## src/rtl/sync_packet_fifo_if.sv

```systemverilog
// Stream handshake bundle for sync_packet_fifo.
// The FIFO takes the slave view; producer/consumer logic takes master.
interface sync_packet_fifo_if #(
  parameter int DATA_WIDTH = 8,
  parameter int ADDR_WIDTH = 4
);
  logic                  s_tvalid;
  logic                  s_tready;
  logic [DATA_WIDTH-1:0] s_tdata;
  logic                  s_tlast;
  logic                  m_tvalid;
  logic                  m_tready;
  logic [DATA_WIDTH-1:0] m_tdata;
  logic                  m_tlast;
  logic [ADDR_WIDTH:0]   level;
  logic [ADDR_WIDTH:0]   pkt_cnt;
  logic                  almost_full;
  logic                  almost_empty;
  logic                  drop;

  modport slave (
    input  s_tvalid, s_tdata, s_tlast, m_tready,
    output s_tready, m_tvalid, m_tdata, m_tlast,
    output level, pkt_cnt, almost_full,
    output almost_empty, drop
  );

  modport master (
    output s_tvalid, s_tdata, s_tlast, m_tready,
    input  s_tready, m_tvalid, m_tdata, m_tlast,
    input  level, pkt_cnt, almost_full,
    input  almost_empty, drop
  );
endinterface

```

## src/rtl/sync_packet_fifo.sv

```systemverilog
// Single-clock stream FIFO with store-and-forward packet mode,
// fill-level flags and oversize-packet dropping.
module sync_packet_fifo #(
  parameter int DATA_WIDTH    = 8,
  parameter int ADDR_WIDTH    = 4,
  parameter int PACKET_MODE   = 1,
  parameter int AFULL_THRESH  = 2**ADDR_WIDTH - 2,
  parameter int AEMPTY_THRESH = 1
) (
  input logic               s_clk,
  input logic               s_rst_n,
  sync_packet_fifo_if.slave bus
);
  localparam int DEPTH = 2**ADDR_WIDTH;
  localparam int PW    = ADDR_WIDTH + 1;

  localparam logic [PW-1:0] L_DEPTH = PW'(DEPTH);
  localparam logic [PW-1:0] L_LASTB = PW'(DEPTH - 1);
  localparam logic [PW-1:0] L_ONE   = PW'(1);
  localparam logic [PW-1:0] L_AF    = PW'(AFULL_THRESH);
  localparam logic [PW-1:0] L_AE    = PW'(AEMPTY_THRESH);
  localparam logic          L_PM    = (PACKET_MODE != 0);

  typedef enum logic {
    ST_ACCEPT,
    ST_DROP
  } state_t;

  state_t                r_state;
  logic [PW-1:0]         r_wr_ptr;
  logic [PW-1:0]         r_cm_ptr;
  logic [PW-1:0]         r_rd_ptr;
  logic [PW-1:0]         r_pkt_cnt;
  logic                  r_drop;
  logic [DATA_WIDTH:0]   r_mem [DEPTH];

  logic [PW-1:0]         w_wr_used;
  logic [PW-1:0]         w_pend;
  logic [PW-1:0]         w_level;
  logic                  w_s_tready;
  logic                  w_m_tvalid;
  logic                  w_wr_hs;
  logic                  w_rd_hs;
  logic                  w_accept;
  logic                  w_trig;
  logic                  w_store;
  logic                  w_pkt_inc;
  logic                  w_pkt_dec;
  logic [DATA_WIDTH:0]   w_entry;

  assign w_wr_used = r_wr_ptr - r_rd_ptr;
  assign w_pend    = r_wr_ptr - r_cm_ptr;
  assign w_level   = r_cm_ptr - r_rd_ptr;

  // Ready depends only on registered pointers: no ready-to-ready path.
  assign w_s_tready = (r_state == ST_DROP) |
                      (w_wr_used != L_DEPTH);
  assign w_m_tvalid = (r_cm_ptr != r_rd_ptr);

  assign w_wr_hs  = bus.s_tvalid & w_s_tready;
  assign w_rd_hs  = w_m_tvalid & bus.m_tready;
  assign w_accept = w_wr_hs & (r_state == ST_ACCEPT);

  // A packet hitting DEPTH beats without tlast can never commit.
  assign w_trig  = w_accept & L_PM & ~bus.s_tlast &
                   (w_pend == L_LASTB);
  assign w_store = w_accept & ~w_trig;

  assign w_entry   = r_mem[r_rd_ptr[ADDR_WIDTH-1:0]];
  assign w_pkt_inc = w_accept & bus.s_tlast;
  assign w_pkt_dec = w_rd_hs & w_entry[DATA_WIDTH];

  // Payload storage, deliberately without reset.
  always_ff @(posedge s_clk) begin
    if (w_store)
      r_mem[r_wr_ptr[ADDR_WIDTH-1:0]] <=
        {bus.s_tlast, bus.s_tdata};
  end

  // Pointer, packet counter and write-side FSM update.
  always_ff @(posedge s_clk or negedge s_rst_n) begin
    if (!s_rst_n) begin
      r_state   <= ST_ACCEPT;
      r_wr_ptr  <= '0;
      r_cm_ptr  <= '0;
      r_rd_ptr  <= '0;
      r_pkt_cnt <= '0;
      r_drop    <= 1'b0;
    end else begin
      r_drop <= w_trig;
      if (w_rd_hs)
        r_rd_ptr <= r_rd_ptr + L_ONE;
      unique case (r_state)
        ST_ACCEPT: begin
          if (w_trig) begin
            r_wr_ptr <= r_cm_ptr;
            r_state  <= ST_DROP;
          end else if (w_store) begin
            r_wr_ptr <= r_wr_ptr + L_ONE;
            if (!L_PM || bus.s_tlast)
              r_cm_ptr <= r_wr_ptr + L_ONE;
          end
        end
        ST_DROP: begin
          if (w_wr_hs && bus.s_tlast)
            r_state <= ST_ACCEPT;
        end
        default: r_state <= ST_ACCEPT;
      endcase
      unique case ({w_pkt_inc, w_pkt_dec})
        2'b10:   r_pkt_cnt <= r_pkt_cnt + L_ONE;
        2'b01:   r_pkt_cnt <= r_pkt_cnt - L_ONE;
        default: r_pkt_cnt <= r_pkt_cnt;
      endcase
    end
  end

  assign bus.s_tready     = w_s_tready;
  assign bus.m_tvalid     = w_m_tvalid;
  assign bus.m_tdata      = w_m_tvalid ?
                            w_entry[DATA_WIDTH-1:0] : '0;
  assign bus.m_tlast      = w_m_tvalid & w_entry[DATA_WIDTH];
  assign bus.level        = w_level;
  assign bus.pkt_cnt      = r_pkt_cnt;
  assign bus.almost_full  = (w_wr_used >= L_AF);
  assign bus.almost_empty = (w_level <= L_AE);
  assign bus.drop         = r_drop;
endmodule

```

## src/flat_wrapper.sv

```systemverilog
// flat-port wrapper written by rule: the top's interface ports become plain ports
module sync_packet_fifo_flat 
#(
  parameter int DATA_WIDTH    = 8,
  parameter int ADDR_WIDTH    = 4,
  parameter int PACKET_MODE   = 1,
  parameter int AFULL_THRESH  = 2**ADDR_WIDTH - 2,
  parameter int AEMPTY_THRESH = 1
)
  (s_clk, s_rst_n, bus_s_tvalid, bus_s_tdata, bus_s_tlast, bus_m_tready, bus_s_tready, bus_m_tvalid, bus_m_tdata, bus_m_tlast, bus_level, bus_pkt_cnt, bus_almost_full, bus_almost_empty, bus_drop);
  sync_packet_fifo_if #(.DATA_WIDTH(DATA_WIDTH), .ADDR_WIDTH(ADDR_WIDTH)) bus_i ();
  input logic s_clk;
  input logic s_rst_n;
  input wire logic [$bits(bus_i.s_tvalid)-1:0] bus_s_tvalid;
  input wire logic [$bits(bus_i.s_tdata)-1:0] bus_s_tdata;
  input wire logic [$bits(bus_i.s_tlast)-1:0] bus_s_tlast;
  input wire logic [$bits(bus_i.m_tready)-1:0] bus_m_tready;
  output wire logic [$bits(bus_i.s_tready)-1:0] bus_s_tready;
  output wire logic [$bits(bus_i.m_tvalid)-1:0] bus_m_tvalid;
  output wire logic [$bits(bus_i.m_tdata)-1:0] bus_m_tdata;
  output wire logic [$bits(bus_i.m_tlast)-1:0] bus_m_tlast;
  output wire logic [$bits(bus_i.level)-1:0] bus_level;
  output wire logic [$bits(bus_i.pkt_cnt)-1:0] bus_pkt_cnt;
  output wire logic [$bits(bus_i.almost_full)-1:0] bus_almost_full;
  output wire logic [$bits(bus_i.almost_empty)-1:0] bus_almost_empty;
  output wire logic [$bits(bus_i.drop)-1:0] bus_drop;
  assign bus_i.s_tvalid = bus_s_tvalid;
  assign bus_i.s_tdata = bus_s_tdata;
  assign bus_i.s_tlast = bus_s_tlast;
  assign bus_i.m_tready = bus_m_tready;
  assign bus_s_tready = bus_i.s_tready;
  assign bus_m_tvalid = bus_i.m_tvalid;
  assign bus_m_tdata = bus_i.m_tdata;
  assign bus_m_tlast = bus_i.m_tlast;
  assign bus_level = bus_i.level;
  assign bus_pkt_cnt = bus_i.pkt_cnt;
  assign bus_almost_full = bus_i.almost_full;
  assign bus_almost_empty = bus_i.almost_empty;
  assign bus_drop = bus_i.drop;
  sync_packet_fifo #(.DATA_WIDTH(DATA_WIDTH), .ADDR_WIDTH(ADDR_WIDTH), .PACKET_MODE(PACKET_MODE), .AFULL_THRESH(AFULL_THRESH), .AEMPTY_THRESH(AEMPTY_THRESH)) u_core (.s_clk(s_clk), .s_rst_n(s_rst_n), .bus(bus_i));
endmodule
```

## config.mk

```make
export PLATFORM = ihp-sg13g2
export DESIGN_NAME = sync_packet_fifo_flat
export DESIGN_NICKNAME = d
export VERILOG_FILES = /design/src/rtl/sync_packet_fifo_if.sv /design/src/rtl/sync_packet_fifo.sv /design/src/flat_wrapper.sv
export SDC_FILE = /design/constraint.sdc
export NUM_CORES = 1
export LEC_CHECK = 0
export BUFFER_PORTS_ARGS = -buffer_cell sg13g2_buf_2
export CAP_MARGIN = 20
export CORE_MARGIN = 35
export CORE_UTILIZATION = 55
export CTS_CLUSTER_DIAMETER = 200
export DETAILED_ROUTE_END_ITERATION = 10
export PLACE_DENSITY = 0.86
export SETUP_SLACK_MARGIN = 0.02
export SYNTH_ARGS = -nofsm -noshare
export SYNTH_HDL_FRONTEND = slang
export SYNTH_SLANG_ARGS = --single-unit
```

## constraint.sdc

```tcl
create_clock -name s_clk -period 1.4 [get_ports s_clk]
set_input_delay 0.21 -clock s_clk [delete_from_list [all_inputs] [get_ports s_clk]]
set_output_delay 0.21 -clock s_clk [all_outputs]
set_load 0.02 [all_outputs]
```

==> impl_metrics.env, run 1 <==
export IMPL_status="finished with violations"
export IMPL_violations="max-fanout violations, negative setup slack"
export IMPL_wl_um=37600
export IMPL_drc=0
export IMPL_finalClockSkew_ps=14.8
export IMPL_layout_min_cycle_time_ps=1900
export IMPL_die_x_um=237
export IMPL_start_kind="flip-flop"
export IMPL_final_area_um2=21000
export IMPL_areaGrowthSynthToFinish_pct=37.2
export IMPL_yosys_top_cells_area="dfrbpq_1, mux2_1, mux4_1"
export IMPL_leakagePower_nw=614
export IMPL_fin_ws_ps=-496
export IMPL_diodes=0
export IMPL_end_kind="primary output"
export IMPL_cts_max_path_buffers=3
export IMPL_tap_cells=0
export IMPL_hold_viol=0
export IMPL_slew_viol_final=0
export IMPL_initial_core_util=0.565
export IMPL_path_clk_slew_ps=30
export IMPL_drv_fanout=1
export IMPL_numCtsBuffers=49
export IMPL_syn_avg_cell_area_um2=24.4
export IMPL_clkSinkCount=166
export IMPL_routed_via_density=6.69
export IMPL_core_area_um2=27100
export IMPL_fin_tns_setup_ps=-60500
export IMPL_rows=43
export IMPL_grt_overflow=0
export IMPL_peakVddDrop_mv=11.1
export IMPL_drtIter0Drc=463
export IMPL_power_density_nw_per_um2=1290
export IMPL_ff2ff_setup_slack_ps=-430
export IMPL_hpwl_um=22300
export IMPL_dr_pass1_iters=4
export IMPL_die_h_um=237
export IMPL_yosysTopAreaCellShare=0.532
export IMPL_drive_gt1_frac=0.236
export IMPL_ant_nets=0
export IMPL_synthesis_area_um2=15300
export IMPL_antenna_found_initial=0
export IMPL_finalWeightedCongestion=0.511
export IMPL_ctsHoldBuffers=0
export IMPL_io_pin_count=37
export IMPL_cap_violations=0
export IMPL_grt_use_total=0.0843
export IMPL_postPlaceCellArea_um2=17400
export IMPL_critPathMaxFanout=7
export IMPL_critPathRequiredTime_ps=1190
export IMPL_grt_pass1_vias=6521
export IMPL_ys_types=33
export IMPL_arrival_ps=1690
export IMPL_fillers=864
export IMPL_finalCritPeriodShare=1.35
export IMPL_cts_tree="built"
export IMPL_place_ws_ps=-285
export IMPL_worstMarginPinSlew_ps=324
export IMPL_fin_util=0.775
export IMPL_htreeDepth=5
export IMPL_ys_seq_area_frac=0.532
export IMPL_synth_cells=626
export IMPL_placed_cells=875
export IMPL_slew_headroom=0.871
export IMPL_final_nets=1008
export IMPL_dieArea_um2=56000
export IMPL_wire_per_inst_um=37.6
export IMPL_rsz0062_at_grt="true"
export IMPL_grt_max_degree=17
export IMPL_setup_violations=180
export IMPL_final_cells=999
export IMPL_fmax_mhz=527
export IMPL_synth_top_area_cell="dfrbpq_1"
export IMPL_critical_path_class="flip-flop to primary output"
export IMPL_ys_ff_latch=166
export IMPL_num_vias=6682
export IMPL_grt_pass1_wl_um=52300
export IMPL_insertion_delay_ps=380
export IMPL_cts_root_buf="buf_8"
export IMPL_io_buffers=36
export IMPL_hold_path_class="input port to flip-flop"
export IMPL_yosysWarnings=1
export IMPL_synth_ff_type="dfrbpq_1"
metrics by stage:
step | power (mW) | hold slack (ps)
global route | 28.0 | 4.36
detailed placement | 18.5 | 269
finish | 27.0 | 59.4
global placement | 18.1 | 268
floorplan | 16.1 | 286
CTS | 25.4 | 40.5
sequential cells by signal, summed over array words and instances (netlist names):
signal,cells
u_core.r_wr_ptr,5
u_core.r_state,1
u_core.r_mem,144
u_core.bus.drop,1
u_core.bus.pkt_cnt,5
u_core.r_rd_ptr,5
u_core.r_cm_ptr,5
cells in the mapped netlist, drive strengths merged (4+ instances only):
master,instances
inv,10
mux2,149
mux4,45
nor4,7
nand2b,10
buf,72
nand4,15
nand2,19
o21ai,10
a221oi,4
xnor2,22
dfrbpq,166
nand3,15
a21o,5
xor2,12
nand3b,4
nor2,16
and2,4
nor3,8
a21oi,5
nor2b,19
power by group:
group          internal, mW  total, mW  switching (mW)
Combinational          6.82       11.4            4.54
Sequential             9.52       10.6            1.07
Clock                  3.40       5.05            1.65
Total                  19.7       27.0            7.26
cells by family after synthesis:
group	after synthesis	share of synthesized area
and+or+nand+nor	122	0.0732
buffers and inverters	82	0.0540
muxes	194	0.289
other	1	0.000475
xor gates and xnor gates	34	0.0323
AOI/OAI and AO/OA	27	0.0193
DFF	166	0.532
placed cells by master (no fill, tap or decap), types with 6 or more instances in the layout:
| master | instances |
|---|---|
| buf_2 | 54 |
| nor2b_2 | 11 |
| xor2_1 | 12 |
| inv_1 | 14 |
| nand4_1 | 15 |
| buf_4 | 11 |
| nor2b_1 | 8 |
| mux2_1 | 149 |
| buf_1 | 101 |
| nor3_1 | 7 |
| nand2_1 | 13 |
| dfrbpq_2 | 6 |
| nand2_2 | 6 |
| tiehi | 144 |
| buf_8 | 95 |
| nand2b_1 | 9 |
| buf_16 | 35 |
| nand3_1 | 15 |
| o21ai_1 | 10 |
| mux4_1 | 45 |
| dfrbpq_1 | 160 |
| nor2_1 | 12 |
| xnor2_1 | 22 |
path summary, 6_finish.rpt:
kind / start / end / cells past startpoint
max: u_core.r_rd_ptr[0]$_DFFE_PN0P_ / bus_m_tdata[3] / 10
min reg2reg: u_core.bus.pkt_cnt[4]$_DFFE_PN0P_ / u_core.bus.pkt_cnt[4]$_DFFE_PN0P_ / 1
max in group asynchronous: s_rst_n / u_core.bus.pkt_cnt[4]$_DFFE_PN0P_ / 2
min in group asynchronous: s_rst_n / u_core.r_state$_DFF_PN0_ / 1
min: bus_s_tdata[6] / u_core.r_mem[2][6]$_DFFE_PP_ / 2
max reg2reg: u_core.r_rd_ptr[0]$_DFFE_PN0P_ / u_core.r_mem[4][6]$_DFFE_PP_ / 15
worst max-delay path: stages, from the launching register on:
cell      delay, ps
dfrbpq_2        190
buf_8            80
buf_1            80
buf_8            80
buf_16           70
buf_16           80
buf_16           80
mux4_1          200
mux4_1          180
nor2b_2         160
buf_8           110
cell type report:
class                           instances  area (um^2)  area share
Clock buffer                           49         1500      0.0717
Clock inverter                          6         32.7     0.00156
Inverter                               10         72.6     0.00346
Multi-Input combinational cell        377         6470       0.309
Sequential cell                       166         8140       0.388
Tie cell                              144         1050      0.0498
Timing Repair Buffer                  247         3710       0.177
layer usage:
metal   up-vias  wire, um  track usage
Metal5        -        60            0
Metal4        4      3120      0.00763
Metal3      367     13800        0.116
Metal1     3051         -            -
Metal2     3260     20600        0.227
timing repair:
| action | in CTS | in global routing |
|---|---|---|
| setup buffers | 43 | 40 |
| setup endpoints to repair | 183 | 181 |
| gates resized for setup | 125 | 64 |
| pin swaps | 23 | 28 |
Note: power is estimated with default switching activity, not from simulation.
==> run 2, diff against run 1 <==
--- a/config.mk
+++ b/config.mk
@@ -8,10 +8,10 @@
 export BUFFER_PORTS_ARGS = -buffer_cell sg13g2_buf_2
 export CAP_MARGIN = 20
 export CORE_MARGIN = 35
-export CORE_UTILIZATION = 55
+export CORE_UTILIZATION = 60
 export CTS_CLUSTER_DIAMETER = 200
 export DETAILED_ROUTE_END_ITERATION = 10
-export PLACE_DENSITY = 0.86
+export PLACE_DENSITY = 0.89
 export SETUP_SLACK_MARGIN = 0.02
 export SYNTH_ARGS = -nofsm -noshare
 export SYNTH_HDL_FRONTEND = slang
==> constraint.sdc (replaced) <==
create_clock -name s_clk -period 2.3 [get_ports s_clk]
set_input_delay 0.345 -clock s_clk [delete_from_list [all_inputs] [get_ports s_clk]]
set_output_delay 0.345 -clock s_clk [all_outputs]
set_load 0.02 [all_outputs]
==> run 2 against run 1 <==
- the flow finishes with violations (max-fanout violations)
- cell area shrank 14%
- die area decreased by 5.9%
- cell count shrank 13%
- combinational power fell by 59%
- clock-buffer cell count did not move
- largest cell class unchanged
==> impl_metrics.env, run 2 (same netlist as run 1, synthesis figures left out) <==
export IMPL_status="finished with violations"
export IMPL_violations="max-fanout violations"
export IMPL_rows=41
export IMPL_layout_commonest_cell="dfrbpq_1"
export IMPL_critPathMaxFanout=8
export IMPL_fmax_mhz=461
export IMPL_cap_violations=0
export IMPL_crit_path_frequent_cell="buf_2"
export IMPL_slew_headroom=0.750
export IMPL_drv_fanout=1
export IMPL_power_density_nw_per_um2=778
export IMPL_dr_pass1_iters=4
export IMPL_grt_max_degree=17
export IMPL_routed_via_density=6.56
export IMPL_slew_viol_final=0
export IMPL_metal2_usage=0.199
export IMPL_end_kind="primary output"
export IMPL_insertion_delay_ps=380
export IMPL_antenna_found_initial=0
export IMPL_worstMarginPinSlew_ps=626
export IMPL_hold_path_class="input port to flip-flop"
export IMPL_slowest_delay_ps=290
export IMPL_final_nets=883
export IMPL_grt_metal4_usage=0.00165
export IMPL_peakVddDrop_mv=7.69
export IMPL_fin_tns_setup_ps=0
export IMPL_core_area_um2=24700
export IMPL_critical_path_class="flip-flop to primary output"
export IMPL_tap_cells=0
export IMPL_numCtsBuffers=49
export IMPL_start_kind="flip-flop"
export IMPL_grt_overflow=0
export IMPL_hold_viol=0
export IMPL_final_cells=874
export IMPL_crit_buf_inv=4
export IMPL_arrival_ps=1820
export IMPL_finalCritPeriodShare=0.942
export IMPL_die_x_um=230
export IMPL_grt_most_used_layer="Metal2"
export IMPL_postPlaceCellArea_um2=16500
export IMPL_cts_max_path_buffers=3
export IMPL_cts_root_buf="buf_8"
export IMPL_die_h_um=230
export IMPL_path_clk_slew_ps=20
export IMPL_io_buffers=36
export IMPL_grt_use_total=0.0772
export IMPL_grt_pass1_wl_um=45900
export IMPL_final_area_um2=18100
export IMPL_grt_pass1_vias=5914
export IMPL_finalWeightedCongestion=0.515
export IMPL_critPathRequiredTime_ps=1960
export IMPL_initial_core_util=0.619
export IMPL_areaGrowthSynthToFinish_pct=18.5
export IMPL_htreeDepth=5
export IMPL_timing_hold_ws_ps=166
export IMPL_drtIter0Drc=302
export IMPL_largest_reg_flops=144
export IMPL_io_pin_count=37
export IMPL_finalClockSkew_ps=12.3
export IMPL_layout_min_cycle_time_ps=2170
export IMPL_final_cell_mix="dfrbpq_1, mux2_1, tiehi"
export IMPL_leakagePower_nw=567
export IMPL_setup_violations=0
export IMPL_diodes=0
export IMPL_cts_tree="built"
export IMPL_wl_um=30200
export IMPL_num_vias=5737
export IMPL_dieArea_um2=52700
export IMPL_clkSinkCount=166
export IMPL_path_cells="buf_2, buf_4, buf_2, mux4_1, mux4_1, nor2b_1, buf_2"
export IMPL_ant_nets=0
export IMPL_metal3_usage=0.117
export IMPL_hpwl_um=20900
export IMPL_drc=0
export IMPL_worst_path_max_delay_cell="mux4_1"
export IMPL_drive_gt1_frac=0.121
export IMPL_rsz0062_at_grt="true"
export IMPL_fillers=916
export IMPL_crit_family="buffers and inverters"
export IMPL_fin_util=0.733
export IMPL_wire_per_inst_um=34.5
export IMPL_placed_cells=817
[run 2: cell types whose count changed in the layout (fill, tap and decap cells not counted), sizes merged]
cell,before,now
buf,296,171
[run 2: layout make-up]
type	count	area [um^2]	area share
clock buffers	49	1500	0.0830
tie cells	144	1050	0.0577
repair buffers	122	1000	0.0554
flip-flops and latches	166	8130	0.449
clock inverters	6	32.7	0.00180
multi-input cells	377	6330	0.349
inverters	10	67.1	0.00371
[run 2: tightest hold or removal path, cell delays in order]
cell and delay (ps):
buf_2 70, nand2_1 40, xnor2_1 50
[run 2: path summary, 6_finish.rpt]
check                                                   from                           endpoint  slack [ps]  cells after the start
min reg2reg                u_core.bus.pkt_cnt[4]$_DFFE_PN0P_  u_core.bus.pkt_cnt[4]$_DFFE_PN0P_         270                      1
min in group asynchronous                            s_rst_n     u_core.r_rd_ptr[3]$_DFFE_PN0P_         210                      1
max reg2reg                   u_core.r_wr_ptr[1]$_DFFE_PN0P_       u_core.r_mem[8][7]$_DFFE_PP_         190                      9
min                                             bus_m_tready     u_core.r_rd_ptr[0]$_DFFE_PN0P_         170                      3
max                           u_core.r_rd_ptr[0]$_DFFE_PN0P_                     bus_m_tdata[4]         130                      7
max in group asynchronous                            s_rst_n  u_core.bus.pkt_cnt[0]$_DFFE_PN0P_        1610                      3
[run 2: through the flow]
| stage | power [mW] | setup WS, ps |
|---|---|---|
| after floorplan | 9.75 | 544 |
| after global placement | 10.7 | 293 |
| after detailed placement | 10.9 | 177 |
| after CTS | 14.1 | 22.8 |
| after global routing | 14.7 | -3.29 |
| final | 14.1 | 132 |
[run 2: timing repair]
action	4_1_cts	5_1_grt
hold buffers	0	0
endpoints found under the setup margin	7	54
setup buffers	0	2
resized for setup	6	10
pin swaps	0	1
[run 2: power by group]
group	internal, mW	switching [mW]
registers	5.80	0.609
logic	2.52	2.13
clock network	2.07	0.968
total	10.4	3.71
[run 2: layer usage]
layer | wire [um] | vias up
Metal5 | 0 | -
Metal4 | 1150 | 0
Metal3 | 12800 | 198
Metal2 | 16300 | 2756
Metal1 | - | 2783
==> run 3, diff against run 2 <==
--- a/config.mk
+++ b/config.mk
@@ -11,6 +11,7 @@
 export CORE_UTILIZATION = 60
 export CTS_CLUSTER_DIAMETER = 200
 export DETAILED_ROUTE_END_ITERATION = 10
+export MAX_ROUTING_LAYER = Metal4
 export PLACE_DENSITY = 0.89
 export SETUP_SLACK_MARGIN = 0.02
 export SYNTH_ARGS = -nofsm -noshare
==> run 3 against run 2 <==
- the run still ends with max-fanout violations unresolved
- hold slack improved by 1.1 ps
- sequential cell count unchanged
- via count increased by 0.58%
- sequential share of layout area unchanged
- critical path type unchanged
- worst setup slack improved by 3.6 ps
- first-iteration DRC count decreased by 11%
- clock skew about the same
- clock-buffer cell count unchanged
- global-route usage increased by 2.9 points
- die area unchanged
==> impl_metrics.env, run 3 (same netlist as run 1, synthesis figures left out) <==
export IMPL_place_ws_ps=177
export IMPL_leakagePower_nw=567
export IMPL_holdCritStartpoint="bus_m_tready"
export IMPL_p_sw_mw=3.71
export IMPL_clkSinkCount=166
export IMPL_r2r_end="u_core.r_mem[6][1]$_DFFE_PP_"
export IMPL_grt_overflow=0
export IMPL_insertion_delay_ps=370
export IMPL_setup_violations=0
export IMPL_finalClockSkew_ps=12.1
export IMPL_wl_metal3_um=12800
export IMPL_die_h_um=230
export IMPL_end_kind="primary output"
export IMPL_ant_nets=0
export IMPL_diodes=0
export IMPL_reg2regPathDepth=11
export IMPL_cts_max_path_buffers=3
export IMPL_worstMarginPinSlew_ps=609
export IMPL_num_vias=5770
export IMPL_violations="max-fanout violations"
export IMPL_final_nets=883
export IMPL_path_clk_slew_ps=20
export IMPL_grt_use_total=0.107
export IMPL_min_to="u_core.r_rd_ptr[0]$_DFFE_PN0P_"
export IMPL_wire_per_inst_um=34.5
export IMPL_dr_pass1_iters=5
export IMPL_cap_violations=0
export IMPL_cts_tree="built"
export IMPL_cts_root_buf="buf_8"
export IMPL_critical_path_class="flip-flop to primary output"
export IMPL_htreeDepth=5
export IMPL_fin_tns_setup_ps=0
export IMPL_finalCritPeriodShare=0.941
export IMPL_largest_reg_flops=144
export IMPL_rows=41
export IMPL_drc=0
export IMPL_drtIter0Drc=269
export IMPL_final_cell_mix="dfrbpq_1, mux2_1, tiehi"
export IMPL_layout_commonest_cell="dfrbpq_1"
export IMPL_hold_path_class="input port to flip-flop"
export IMPL_core_area_um2=24700
export IMPL_layout_min_cycle_time_ps=2160
export IMPL_pwr_share_comb=0.330
export IMPL_io_buffers=36
export IMPL_arrival_ps=1820
export IMPL_internal_power_mw=10.4
export IMPL_areaGrowthSynthToFinish_pct=18.5
export IMPL_hpwl_um=20900
export IMPL_fin_ws_ps=136
export IMPL_tap_cells=0
export IMPL_die_x_um=230
export IMPL_final_cells=874
export IMPL_wl_um=30100
export IMPL_slew_viol_final=0
export IMPL_final_area_um2=18100
export IMPL_fmax_mhz=462
export IMPL_drv_fanout=1
export IMPL_finalWeightedCongestion=0.637
export IMPL_critPathRequiredTime_ps=1960
export IMPL_postPlaceCellArea_um2=16500
export IMPL_io_pin_count=37
export IMPL_peakVddDrop_mv=7.67
export IMPL_start_kind="flip-flop"
export IMPL_switching_share=0.263
export IMPL_placed_cells=817
export IMPL_grt_pass1_wl_um=46000
export IMPL_slew_headroom=0.757
export IMPL_seqPwrFrac=0.454
export IMPL_drive_gt1_frac=0.121
export IMPL_dieArea_um2=52700
export IMPL_pwr_share_clk=0.215
export IMPL_hold_viol=0
export IMPL_grt_max_degree=17
export IMPL_drt_metal2_wl_um=16000
export IMPL_critPathMaxFanout=8
export IMPL_crit_reg2reg_launch="u_core.r_wr_ptr[1]$_DFFE_PN0P_"
export IMPL_status="finished with violations"
export IMPL_initial_core_util=0.619
export IMPL_power_mw=14.1
export IMPL_antenna_found_initial=0
export IMPL_route_metal4_wl_um=1370
export IMPL_numCtsBuffers=49
export IMPL_grt_pass1_vias=5955
export IMPL_ctsHoldBuffers=0
export IMPL_routed_via_density=6.60
export IMPL_rsz0062_at_grt="true"
export IMPL_hold_depth=3
export IMPL_ff2ff_setup_slack_ps=190
export IMPL_power_density_nw_per_um2=778
run 3: repair_timing:
item,in CTS,in global routing
cloned,0,0
setup buffers,0,2
gates resized for setup,6,10
endpoints found under the setup margin,7,55
pin swaps,0,1
run 3: per-layer routing:
| metal | vias up | share of wire | global-route usage |
|---|---|---|---|
| Metal3 | 208 | 0.42 | 0.117 |
| Metal5 | - | 0 | - |
| Metal4 | 0 | 0.045 | 0.00165 |
| Metal1 | 2783 | - | - |
| Metal2 | 2779 | 0.53 | 0.199 |
run 3: worst max path at each step:
| stage | cells past startpoint | startpoint | slack (ps) | to |
|---|---|---|---|---|
| floorplan | 9 | u_core.r_rd_ptr[0]$_DFFE_PN0P_ | 540 | bus_almost_empty |
| global placement | 7 | u_core.r_rd_ptr[1]$_DFFE_PN0P_ | 290 | bus_m_tdata[6] |
| detailed placement | 11 | u_core.r_wr_ptr[4]$_DFFE_PN0P_ | 180 | u_core.r_mem[2][0]$_DFFE_PP_ |
| CTS | 7 | u_core.r_rd_ptr[0]$_DFFE_PN0P_ | 20 | bus_m_tdata[4] |
| global route | 9 | u_core.r_rd_ptr[0]$_DFFE_PN0P_ | -2 | bus_almost_empty |
| finish | 7 | u_core.r_rd_ptr[0]$_DFFE_PN0P_ | 140 | bus_m_tdata[4] |
run 3: metrics by stage:
step,utilization,hold WS [ps]
floorplan,-,286
global placement,0.669,268
detailed placement,0.669,272
CTS,0.732,154
global route,0.733,142
finish,0.733,167
run 3: power by group through the flow:
stage	sequential [mW]	combinational, mW	clock (mW)
finish	6.41	4.65	3.04
global route	6.50	4.97	3.18
CTS	6.40	4.61	3.05
detailed placement	6.41	4.50	0
global placement	6.34	4.37	0
floorplan	6.15	3.60	0
run 3: worst max-delay path: stages, from the launching register on:
cell and delay (ps):
dfrbpq_1 200, buf_2 150, buf_4 190, buf_2 210
mux4_1 290, mux4_1 200, nor2b_1 90, buf_2 120
run 3: layout make-up:
class                      instances  area (um^2)
sequential                       166         8130
fill                             916         6580
multi-input combinational        377         6330
clock buffer                      49         1500
tie                              144         1050
timing repair buffer             122         1000
inverter                          10         67.1
clock inverter                     6         32.7
